==> config.mk <==
export PLATFORM = ihp-sg13g2
export DESIGN_NAME = mem_stream_port
export DESIGN_NICKNAME = d
export VERILOG_FILES = /design/src/rtl/mem_stream_port.sv
export SDC_FILE = /design/constraint.sdc
export NUM_CORES = 1
export LEC_CHECK = 0
export ABC_AREA = 1
export BUFFER_PORTS_ARGS = -buffer_cell sg13g2_buf_4
export CAP_MARGIN = 20
export CORE_MARGIN = 22
export CORE_UTILIZATION = 45
export DETAILED_ROUTE_END_ITERATION = 10
export PLACE_DENSITY_LB_ADDON = 0.05
export SYNTH_ARGS = -nofsm -noshare
export SYNTH_HDL_FRONTEND = slang
export SYNTH_SLANG_ARGS = --single-unit
==> constraint.sdc <==
create_clock -name clk -period 1.2 [get_ports clk]
set_input_delay 0.24 -clock clk [delete_from_list [all_inputs] [get_ports clk]]
set_output_delay 0.24 -clock clk [all_outputs]
set_load 0.02 [all_outputs]
==> src/rtl/mem_stream_port.sv <==
// mem_stream_port
//   Streaming front-end for one single-ported coefficient memory bank.
//   LOAD   : accepts a valid/ready input stream and writes DEPTH words to
//            addresses 0..DEPTH-1.
//   UNLOAD : reads the bank at ascending addresses and presents the words on
//            a valid/ready output stream. A 2-entry FIFO absorbs the bank's
//            one-cycle read latency and downstream back-pressure.
//
// Ports
//   clk, rst                  clock, synchronous active-high reset
//   start_load, start_unload  transfer start pulses (honoured only when idle)
//   busy, done                busy while transferring; done pulses at the end
//   s_data/s_valid/s_ready    input stream (LOAD)
//   m_data/m_valid/m_ready    output stream (UNLOAD)
//   mem_di/mem_addr/mem_en/mem_we  bank control pins
//   mem_do                    bank read data, valid the cycle after a read
module mem_stream_port #(
   parameter int WIDTH = 8,
   parameter int DEPTH = 64,
   localparam int AW = $clog2(DEPTH)
) (
   input  logic             clk,
   input  logic             rst,
   input  logic             start_load,
   input  logic             start_unload,
   output logic             busy,
   output logic             done,
   input  logic [WIDTH-1:0] s_data,
   input  logic             s_valid,
   output logic             s_ready,
   output logic [WIDTH-1:0] m_data,
   output logic             m_valid,
   input  logic             m_ready,
   output logic [WIDTH-1:0] mem_di,
   output logic [AW-1:0]    mem_addr,
   output logic             mem_en,
   output logic             mem_we,
   input  logic [WIDTH-1:0] mem_do
);

   localparam logic [1:0] ST_IDLE   = 2'd0;
   localparam logic [1:0] ST_LOAD   = 2'd1;
   localparam logic [1:0] ST_UNLOAD = 2'd2;

   localparam logic [AW-1:0] LAST_ADDR = AW'(DEPTH - 1);

   logic [1:0]       state_q, state_d;
   logic [AW-1:0]    addr_q, addr_d;     // bank address counter
   logic [AW-1:0]    xfer_q, xfer_d;     // words popped during UNLOAD
   logic             rd_all_q, rd_all_d; // all DEPTH reads have been issued
   logic             infl_q, infl_d;     // read issued last cycle, data on mem_do now
   logic [1:0]       occ_q, occ_d;       // FIFO occupancy
   logic             rd_ptr_q, rd_ptr_d;
   logic             wr_ptr_q, wr_ptr_d;
   logic [WIDTH-1:0] fifo_q [2];
   logic [WIDTH-1:0] fifo_d [2];
   logic             done_q, done_d;

   logic             wr;
   logic             rd_issue;
   logic             pop;
   logic             push;
   logic [2:0]       level;

   assign m_valid = (occ_q != 2'd0);
   assign m_data  = fifo_q[rd_ptr_q];
   assign busy    = (state_q != ST_IDLE);
   assign done    = done_q;
   assign s_ready = (state_q == ST_LOAD);

   assign pop  = (state_q == ST_UNLOAD) && m_valid && m_ready;
   assign push = infl_q;
   assign wr   = (state_q == ST_LOAD) && s_valid;

   // Entries that will still be held once this cycle's pop and the pending
   // in-flight push settle; a new read is only safe while that is below 2.
   assign level    = 3'(occ_q) + 3'(infl_q) - 3'(pop);
   assign rd_issue = (state_q == ST_UNLOAD) && !rd_all_q && (level < 3'd2);

   always_comb begin
      mem_en   = wr || rd_issue;
      mem_we   = wr;
      mem_addr = busy ? addr_q : '0;
      mem_di   = (state_q == ST_LOAD) ? s_data : '0;
   end

   always_comb begin
      state_d  = state_q;
      addr_d   = addr_q;
      xfer_d   = xfer_q;
      rd_all_d = rd_all_q;
      infl_d   = 1'b0;
      occ_d    = occ_q;
      rd_ptr_d = rd_ptr_q;
      wr_ptr_d = wr_ptr_q;
      fifo_d   = fifo_q;
      done_d   = 1'b0;

      case (state_q)
         ST_IDLE: begin
            if (start_load) begin
               state_d = ST_LOAD;
            end else if (start_unload) begin
               state_d = ST_UNLOAD;
            end
         end

         ST_LOAD: begin
            if (wr) begin
               addr_d = addr_q + 1'b1;
               if (addr_q == LAST_ADDR) begin
                  state_d = ST_IDLE;
                  done_d  = 1'b1;
               end
            end
         end

         ST_UNLOAD: begin
            infl_d = rd_issue;
            if (rd_issue) begin
               addr_d = addr_q + 1'b1;
               if (addr_q == LAST_ADDR) begin
                  rd_all_d = 1'b1;
               end
            end
            if (push) begin
               fifo_d[wr_ptr_q] = mem_do;
               wr_ptr_d         = ~wr_ptr_q;
            end
            if (pop) begin
               rd_ptr_d = ~rd_ptr_q;
               xfer_d   = xfer_q + 1'b1;
               if (xfer_q == LAST_ADDR) begin
                  state_d  = ST_IDLE;
                  done_d   = 1'b1;
                  rd_all_d = 1'b0;
               end
            end
            occ_d = occ_q + 2'(push) - 2'(pop);
         end

         default: begin
            state_d = ST_IDLE;
         end
      endcase
   end

   always_ff @(posedge clk) begin
      if (rst) begin
         state_q  <= ST_IDLE;
         addr_q   <= '0;
         xfer_q   <= '0;
         rd_all_q <= 1'b0;
         infl_q   <= 1'b0;
         occ_q    <= '0;
         rd_ptr_q <= 1'b0;
         wr_ptr_q <= 1'b0;
         fifo_q   <= '{default: '0};
         done_q   <= 1'b0;
      end else begin
         state_q  <= state_d;
         addr_q   <= addr_d;
         xfer_q   <= xfer_d;
         rd_all_q <= rd_all_d;
         infl_q   <= infl_d;
         occ_q    <= occ_d;
         rd_ptr_q <= rd_ptr_d;
         wr_ptr_q <= wr_ptr_d;
         fifo_q   <= fifo_d;
         done_q   <= done_d;
      end
   end

endmodule

==> run summary, run 1 <==
Status: complete, but fails checks
Failing checks: negative setup slack
Syn Area/Cell: 14.7 um^2
Die ar.: 17,500 um^2
FMAX: 748 MHz
Metal4 wire length: 124 um
Vias: 1,794
Vias in the first global route: 1,794
Area of the multi-input gates: 1450 um^2
Highest routed layer: Metal4
1st-iter DRT viols: 83
Class of the worst hold path: in -> reg
Total CTS buffers: 9
Total Power: 2.63 mW
Power share of the clock group: 21.5%
Sw power: 479 uW
Pre-CTS setup slack: -0.00476 ns
Setup TNS: -0.793 ns
Diodes inserted: 0
Initial antenna violation count: 0
I/O Pins: 50
Library cells used by synthesis: 25
Hold Vio Cnt, Final: 0
Startpoint Class: flop
Main synth FF type: dfrbpq_1
Peak supply drop: 4.85 mV
Crit path time final: 1.34 ns
Placer Congestion: 0.493
Post-DP HPWL: 5420 um
Wirelength, routed: 7110 um
Finished Layout Cells: 369
Share of layout cells above drive strength 1: 28.2%
Metal2 WL: 4520 um
Sequential power share: 65.2%
Worst skew pair latency: 0.21 ns
WL/cell: 19.3 um
Top post-synthesis cells by count: dfrbpq_1 (37), inv_1 (37), a21oi_1 (27), o21ai_1 (27), nand2_1 (22)
CP required: 0.96 ns
Sink Count: 37
FILL cells: 443
Power Internal: 2.15 mW
Starting Density: 45.9%
Die Height: 132 um
Layout Skew: 0.00269 ns
DR WL Metal3: 2460 um
Port Buffers: 49
Critical path class: reg -> out
Pleak: 188 nW
Reg area: 1820 um^2
Synth area leaders: dfrbpq_1 (52%), a21oi_1 (7.0%), o21ai_1 (7.0%)
Largest net degree at the start of global routing: 9
Slew headroom: 93.1%
Max-fanout violation count: 0
Yosys warnings: 1
Vias per inst: 4.86
P&R area growth vs syn: 42.1%
Synth top area share: 51.8%
Cells after synthesis: 238
Crit path max fanout: 4
CP endpoint kind: output pin
DRC violations left: 0
Crit-path slowest cell: dfrbpq_2
Fin worst setup slack: -0.137 ns
Tapcell Cnt: 0
CTS tree: built
Drt pass-1 iters: 5
Yosys reg bits: 37
First-pass GRT wire length: 11,200 um
RSZ-0062 raised after global routing: true
CP bufs+invs: 5
Max Cap Violations: 0
Post-CTS Hold Buffers: 0
Die Width: 132 um
Core footprint: 7640 um^2
Endpoints failing setup: 24
Pins Over Slew Limit: 0
Final #Nets: 390
Switch share: 18.2%
Max Root-Sink Buffers: 2
Comb power frac: 13.3%
CP Cell Sequence: inv_4, nand2_2, inv_4, buf_1, buf_1, nand4_1, nand2_2, buf_8
CTS root buffer: buf_4
WHS: 0.192 ns
Worst slew pin tran: 0.173 ns
DRT antenna net count: 0
Critical path arrival: 1.10 ns
Area leader, netlist: dfrbpq_1
Period utilisation layout: 111%
Post-Syn Area: 3500 um^2
P per Cell Area: 529 nW/um^2
CP peak stage delay: 0.20 ns
Rows: 23
Placed cells: 343
Total GRT Usage: 5.74%
Seq/Total Area, Yosys: 51.8%
GRT overflow: 0
H-tree Lvls: 3
Clock slew at reported path FFs: 0.04 ns
Crit-path leading delay family: simple AND/OR/NAND/NOR gates
==> power groups by stage <==
stage,Combinational [mW],Sequential [mW],Clock (mW)
final,0.350,1.72,0.565
after global routing,0.385,1.71,0.635
after detailed placement,0.306,1.73,0
after floorplan,0.156,1.73,0
after global placement,0.305,1.73,0
after CTS,0.337,1.71,0.584
==> sequential cells by signal, indices dropped and copies added (netlist names) <==
| register | flops |
|---|---|
| fifo_q | 16 |
| addr_q | 6 |
| xfer_q | 6 |
| occ_q | 2 |
| state_q | 2 |
| done | 1 |
| infl_q | 1 |
| rd_all_q | 1 |
| rd_ptr_q | 1 |
| wr_ptr_q | 1 |
==> worst paths after layout <==
check | startpoint | end | slack [ns] | depth (start not counted)
worst max-delay path | state_q[0] | mem_en | -0.14 | 8
worst min-delay path | mem_do[0] | fifo_q[0] | 0.19 | 3
worst max register to register | state_q[0] | fifo_q[13] | -0.07 | 11
worst min register to register | fifo_q[14] | fifo_q[14] | 0.30 | 2
==> cell usage in the layout, fill, tap and decap left out, types with 2 or more instances in the layout <==
master / Yosys / final
nand4_1: 2 / 2
dfrbpq_2: 0 / 3
nand2_1: 22 / 16
buf_4: 2 / 58
a21oi_1: 27 / 22
tiehi: 1 / 37
buf_2: 2 / 10
xnor2_1: 4 / 4
o21ai_1: 27 / 27
nand3_1: 8 / 8
inv_4: 2 / 3
nor2b_2: 0 / 2
inv_1: 37 / 39
buf_8: 0 / 2
dfrbpq_1: 37 / 34
a21oi_2: 1 / 6
nor2_1: 20 / 20
nor2_2: 3 / 3
nor2b_1: 14 / 12
nand2_2: 10 / 16
nor3_1: 9 / 8
buf_1: 4 / 30
==> per-layer routing <==
| layer | vias to the layer above | track usage, % |
|---|---|---|
| Metal5 | - | 0 |
| Metal4 | 0 | 0 |
| Metal3 | 31 | 7.26 |
| Metal2 | 746 | 17.0 |
| Metal1 | 1017 | - |
==> per-stage QoR <==
| stage | area (um^2) | utilization, % |
|---|---|---|
| 2_1_floorplan | 3760 | - |
| 3_3_place_gp | 4610 | 60.4 |
| 3_5_place_dp | 4610 | 60.4 |
| 4_1_cts | 4900 | 64.2 |
| 5_1_grt | 4980 | 65.1 |
| 6_report | 4980 | 65.1 |
==> tightest hold or removal path, delay by kind of cell <==
kind	cells	cell delay, ns
AOI/OAI and AO/OA	1	0.05
buffers and inverters	2	0.09
==> what timing repair did <==
item                       4_1_cts  5_1_grt
hold endpoints to repair         0        0
setup endpoints to repair       10       47
gates resized for setup          7       22
pin swaps                        2       10
setup buffers                   16        8
==> area by class of cell <==
cell class	count	area share (%)
inverters	39	4.60
repair buffers	91	21.4
clock buffers	9	2.63
multi-input cells	153	29.1
tie cells	37	5.40
clock inverters	3	0.328
flip-flops and latches	37	36.5
==> cell families after synthesis <==
family | synth area share [%]
flip-flops | 51.8
buffers and inverters | 8.55
XOR/XNOR | 2.07
AND/OR/NAND/NOR | 21.9
other | 0.207
AO/OA/AOI/OAI | 15.5
(Power assumes the default switching activity.)
==> inputs of run 2 (changes only) <==
--- a/config.mk
+++ b/config.mk
@@ -12,6 +12,7 @@
 export CORE_UTILIZATION = 45
 export DETAILED_ROUTE_END_ITERATION = 10
 export PLACE_DENSITY_LB_ADDON = 0.05
+export RECOVER_POWER = 25
 export SYNTH_ARGS = -nofsm -noshare
 export SYNTH_HDL_FRONTEND = slang
 export SYNTH_SLANG_ARGS = --single-unit
==> constraint.sdc (replaced) <==
create_clock -name clk -period 1.2 [get_ports clk]
set_input_delay 0.12 -clock clk [delete_from_list [all_inputs] [get_ports clk]]
set_output_delay 0.12 -clock clk [all_outputs]
set_load 0.02 [all_outputs]
==> run summary, run 2 (synthesis results as in run 1) <==
Largest Register: fifo_q
Critical path arrival: 1.08 ns
Die Height: 132 um
Final #Nets: 378
Die ar.: 17,500 um^2
Most common cell after layout, fill and taps aside: buf_4
Drt pass-1 iters: 4
First-pass GRT wire length: 10,600 um
Total Power: 2.60 mW
Top flop regs: fifo_q x16, addr_q x6, xfer_q x6
Most frequent cells in the layout: buf_4 (57), inv_1 (40), tiehi (37)
Total GRT Usage: 5.51%
CP endpoint kind: output pin
Max reg flops: 16
Core footprint: 7640 um^2
Vias in the first global route: 1,742
Sink Count: 37
Pre-CTS setup slack: -0.0105 ns
Placed cell areas: 4550 um^2
Largest net degree at the start of global routing: 9
CTS tree: built
Peak supply drop: 5.38 mV
Max Root-Sink Buffers: 2
CTS root buffer: buf_4
H-tree Lvls: 3
Vias: 1,735
Rows: 23
Critical path class: reg -> out
Clock slew at reported path FFs: 0.04 ns
DRC violations left: 0
Pleak: 198 nW
Pins Over Slew Limit: 0
CP Cell Sequence: inv_4, nand2_2, inv_4, nand3_1, nand2_1, nand4_1, nand2_2, buf_8
FMAX: 836 MHz
Initial antenna violation count: 0
Layout Skew: 0.00234 ns
Endpoints failing setup: 0
Crit path time final: 1.20 ns
Finished Cell Area: 4860 um^2
Crit-path slowest cell: dfrbpq_2
1st-iter DRT viols: 69
Share of layout cells above drive strength 1: 26.6%
WHS: 0.0536 ns
Max Cap Violations: 0
Starting Density: 45.9%
Placer Congestion: 0.501
RSZ-0062 raised after global routing: true
DRT antenna net count: 0
Vias per inst: 4.86
Status: complete, no violations
GRT overflow: 0
CP required: 1.08 ns
Post-DP HPWL: 5480 um
Total CTS buffers: 9
Startpoint Class: flop
Fin worst setup slack: 0.00312 ns
Setup TNS: 0 ns
FILL cells: 419
Die Width: 132 um
Diodes inserted: 0
Slew headroom: 93.2%
I/O Pins: 50
Class of the worst hold path: in -> reg
WL/cell: 18.8 um
Tapcell Cnt: 0
Worst slew pin tran: 0.170 ns
Hold Vio Cnt, Final: 0
P&R area growth vs syn: 38.9%
CP peak stage delay: 0.20 ns
Period utilisation layout: 99.7%
P per Cell Area: 534 nW/um^2
Crit path max fanout: 6
Port Buffers: 49
Wirelength, routed: 6730 um
Max-fanout violation count: 0
Worst skew pair latency: 0.22 ns
-- run 2: changes by cell type in the layout (fill, tap and decap cells not counted), sizes merged --
| cell | delta |
|---|---|
| buf | -12 |
-- run 2: power by group --
part | switching, mW | internal (mW) | total [mW]
Sequential | 0.0137 | 1.70 | 1.72
Combinational | 0.177 | 0.152 | 0.329
Clock | 0.268 | 0.282 | 0.550
Total | 0.459 | 2.14 | 2.60
-- run 2: area by class of cell --
class,count,area [um^2],share of cell area [%]
clock buffers,9,131,2.69
clock inverters,3,16.3,0.336
inverters,39,223,4.59
multi-input cells,153,1450,29.7
flip-flops and latches,37,1820,37.4
tie cells,37,269,5.52
repair buffers,79,962,19.8
-- run 2: metal layers --
metal   vias to the layer above  part of all wire [%]  wire (um)  GRT usage (%)
Metal3                       15                    36       2400           7.42
Metal2                      726                    63       4250           15.7
Metal1                      989                     -          -              -
Metal4                        5                  0.94         63              0
Metal5                        -                  0.16         11              0
-- run 2: final timing paths --
kind	cells after the start	endpoint	slack, ns	from
max	8	mem_en	0.003	state_q[0]
min	2	xfer_q[1]	0.05	rst
max reg2reg	11	addr_q[3]	0.02	state_q[0]
min reg2reg	2	fifo_q[8]	0.29	fifo_q[8]
-- run 2: timing repair --
action,CTS,global route
setup buffers,5,7
setup endpoints to repair,2,20
gates cloned,0,0
pin swaps,6,7
hold buffers,0,0
resized for setup,2,19
-- run 2: stage by stage --
stage / instances / util (%)
finish: 357 / 63.7
global route: 357 / 63.7
CTS: 350 / 62.1
detailed placement: 333 / 59.5
global placement: 333 / 59.5
floorplan: 274 / -
-- run 2: worst max-delay path: cells and delay by family, from the launching register on --
kind | cells | cell delay [ns]
and+or+nand+nor | 5 | 0.49
DFF | 1 | 0.20
buffers and inverters | 3 | 0.16
==> inputs of run 3 (changes only) <==
--- a/config.mk
+++ b/config.mk
@@ -5,7 +5,7 @@
 export SDC_FILE = /design/constraint.sdc
 export NUM_CORES = 1
 export LEC_CHECK = 0
-export ABC_AREA = 1
+export ABC_AREA = 0
 export BUFFER_PORTS_ARGS = -buffer_cell sg13g2_buf_4
 export CAP_MARGIN = 20
 export CORE_MARGIN = 22
==> run summary, run 3 <==
Status: complete, no violations
Hold Vio Cnt, Final: 0
Crit-path slowest cell: dfrbpq_1
Share of layout cells above drive strength 1: 18.1%
Top flop regs: fifo_q x16, addr_q x6, xfer_q x6
RSZ-0062 raised after global routing: false
Post-synthesis compound-gate area fraction: 12.8%
CTS root buffer: buf_4
Clock slew at reported path FFs: 0.04 ns
Reg2Reg Depth: 4
Most common cell in the netlist: dfrbpq_1
Startpoint Class: flop
Critical path class: reg -> out
Tapcell Cnt: 0
Yosys reg bits: 37
Post-DP HPWL: 6140 um
XOR/XNOR Fraction of Synth Area: 2.59%
Area of the multi-input gates: 1890 um^2
Max reg flops: 16
Syn Area/Cell: 15.2 um^2
Crit-path leading delay family: simple AND/OR/NAND/NOR gates
Simple-gate share of the synthesized area: 27.5%
Initial antenna violation count: 0
Pleak: 231 nW
Die Width: 137 um
Peak supply drop: 7.24 mV
Max Root-Sink Buffers: 2
Die Height: 137 um
CP endpoint kind: output pin
Synth area leaders: dfrbpq_1 (46%), a21oi_1 (6.2%), nand2_1 (5.9%)
GRT overflow: 0
Total GRT Usage: 5.82%
Diodes inserted: 0
Core footprint: 8450 um^2
Port Buffers: 49
Wirelength, routed: 7860 um
FILL cells: 479
Rows: 24
Area leader, netlist: dfrbpq_1
Mux cell area share after synthesis: 4.62%
Post-Syn Area: 3930 um^2
Vias: 1,945
FMAX: 904 MHz
Largest net degree at the start of global routing: 9
Placed cell areas: 4880 um^2
Library cells used by synthesis: 32
CP required: 1.08 ns
Crit path max fanout: 8
Top post-synthesis cells by count: dfrbpq_1 (37), nand2_1 (32), a21oi_1 (27)
Endpoints failing setup: 0
Worst slew pin tran: 0.261 ns
Total CTS buffers: 9
Most common cell after layout, fill and taps aside: buf_4
Pins Over Slew Limit: 0
Critical path arrival: 0.99 ns
CP peak stage delay: 0.20 ns
Setup TNS: 0 ns
Most frequent cells in the layout: buf_4 (53), tiehi (37), dfrbpq_1 (35)
WL/cell: 21.2 um
CP Cell Sequence: buf_4, nand2b_2, nor2_2, nand2_2, nand2_1, buf_4
Post-CTS Hold Buffers: 0
Layout Skew: 0.00573 ns
Starting Density: 46.5%
1st-iter DRT viols: 148
Sink Count: 37
Vias in the first global route: 2,009
Synth top area share: 46.1%
Largest family of logic cells by synthesized area: simple AND/OR/NAND/NOR gates
Main synth FF type: dfrbpq_1
I/O Pins: 50
Max-fanout violation count: 0
Worst skew pair latency: 0.23 ns
Hold depth: 2
Yosys warnings: 1
Vias per inst: 5.26
Finished Cell Area: 5110 um^2
Max Cap Violations: 0
Final #Nets: 391
Die ar.: 18,900 um^2
First-pass GRT wire length: 12,400 um
Crit path time final: 1.11 ns
H-tree Lvls: 3
Reg area: 1820 um^2
P per Cell Area: 484 nW/um^2
Placer Congestion: 0.482
Period utilisation layout: 92.2%
DRC violations left: 0
Most used cell along the critical path: buf_4
CP bufs+invs: 2
Critical Path Stages: 6
Slew headroom: 89.6%
DRT antenna net count: 0
Drt pass-1 iters: 4
Cells after synthesis: 258
Largest Register: fifo_q
P&R area growth vs syn: 30.0%
CTS tree: built
Seq/Total Area, Yosys: 46.1%
Class of the worst hold path: in -> reg
[run 3: cell count changes after synthesis, moves of 5 or more]
cell | previous run | this run
inv_1 | 37 | 11
and2_1 | 1 | 14
buf_1 | 4 | 11
nand2_2 | 10 | 0
mux2_1 | 0 | 10
o21ai_1 | 27 | 20
nand2_1 | 22 | 32
nand3b_1 | 0 | 5
nor4_1 | 0 | 5
[run 3: metrics by stage]
| step | hold slack [ns] | util (%) | power, mW | cells | setup slack, ns |
|---|---|---|---|---|---|
| 2_1_floorplan | 0.226 | - | 1.82 | 294 | 0.144 |
| 3_3_place_gp | 0.286 | 57.8 | 1.91 | 348 | 0.146 |
| 3_5_place_dp | 0.292 | 57.8 | 1.91 | 348 | 0.126 |
| 4_1_cts | 0.0529 | 59.6 | 2.48 | 360 | 0.00606 |
| 5_1_grt | 0.0475 | 60.4 | 2.55 | 370 | 0.00633 |
| 6_report | 0.0646 | 60.4 | 2.47 | 370 | 0.0935 |
[run 3: metal layers]
metal   GRT usage [%]  wire [um]
Metal2           16.6       4850
Metal3           7.83       2900
Metal5              0          0
Metal4              0         98
[run 3: final cells by class]
cell class / instances / area share, %
multi-input cells: 192 / 37.0
clock inverters: 3 / 0.320
repair buffers: 81 / 18.2
inverters: 11 / 1.17
flip-flops and latches: 37 / 35.6
tie cells: 37 / 5.26
clock buffers: 9 / 2.56
[run 3: what timing repair did]
item / 4_1_cts / 5_1_grt
endpoints found under the setup margin: 8 / 16
setup buffers: 0 / 10
gates resized for setup: 5 / 8
pin swaps: 1 / 3
[run 3: where the power goes]
group | internal, mW | switching (mW)
logic | 0.105 | 0.108
registers | 1.68 | 0.0112
clock network | 0.282 | 0.286
total | 2.07 | 0.405
[run 3: worst paths after layout]
kind	startpoint	end	slack, ns
hold / removal	rst	addr_q[0]	0.06
hold reg to reg	fifo_q[3]	fifo_q[3]	0.30
setup reg to reg	state_q[0]	xfer_q[5]	0.14
setup / recovery	state_q[1]	mem_en	0.09
[run 3: logic make-up after synthesis]
logic type	after synthesis
AO/OA/AOI/OAI	53
buffers and inverters	28
other	1
flip-flops	37
multiplexers	10
AND/OR/NAND/NOR	122
XOR/XNOR	7
[run 3: worst register-to-register path, delay by kind of cell, from the launching register on]
family	cells	stage delay [ns]
flip-flops	1	0.23
AO/OA/AOI/OAI	1	0.07
AND/OR/NAND/NOR	3	0.64
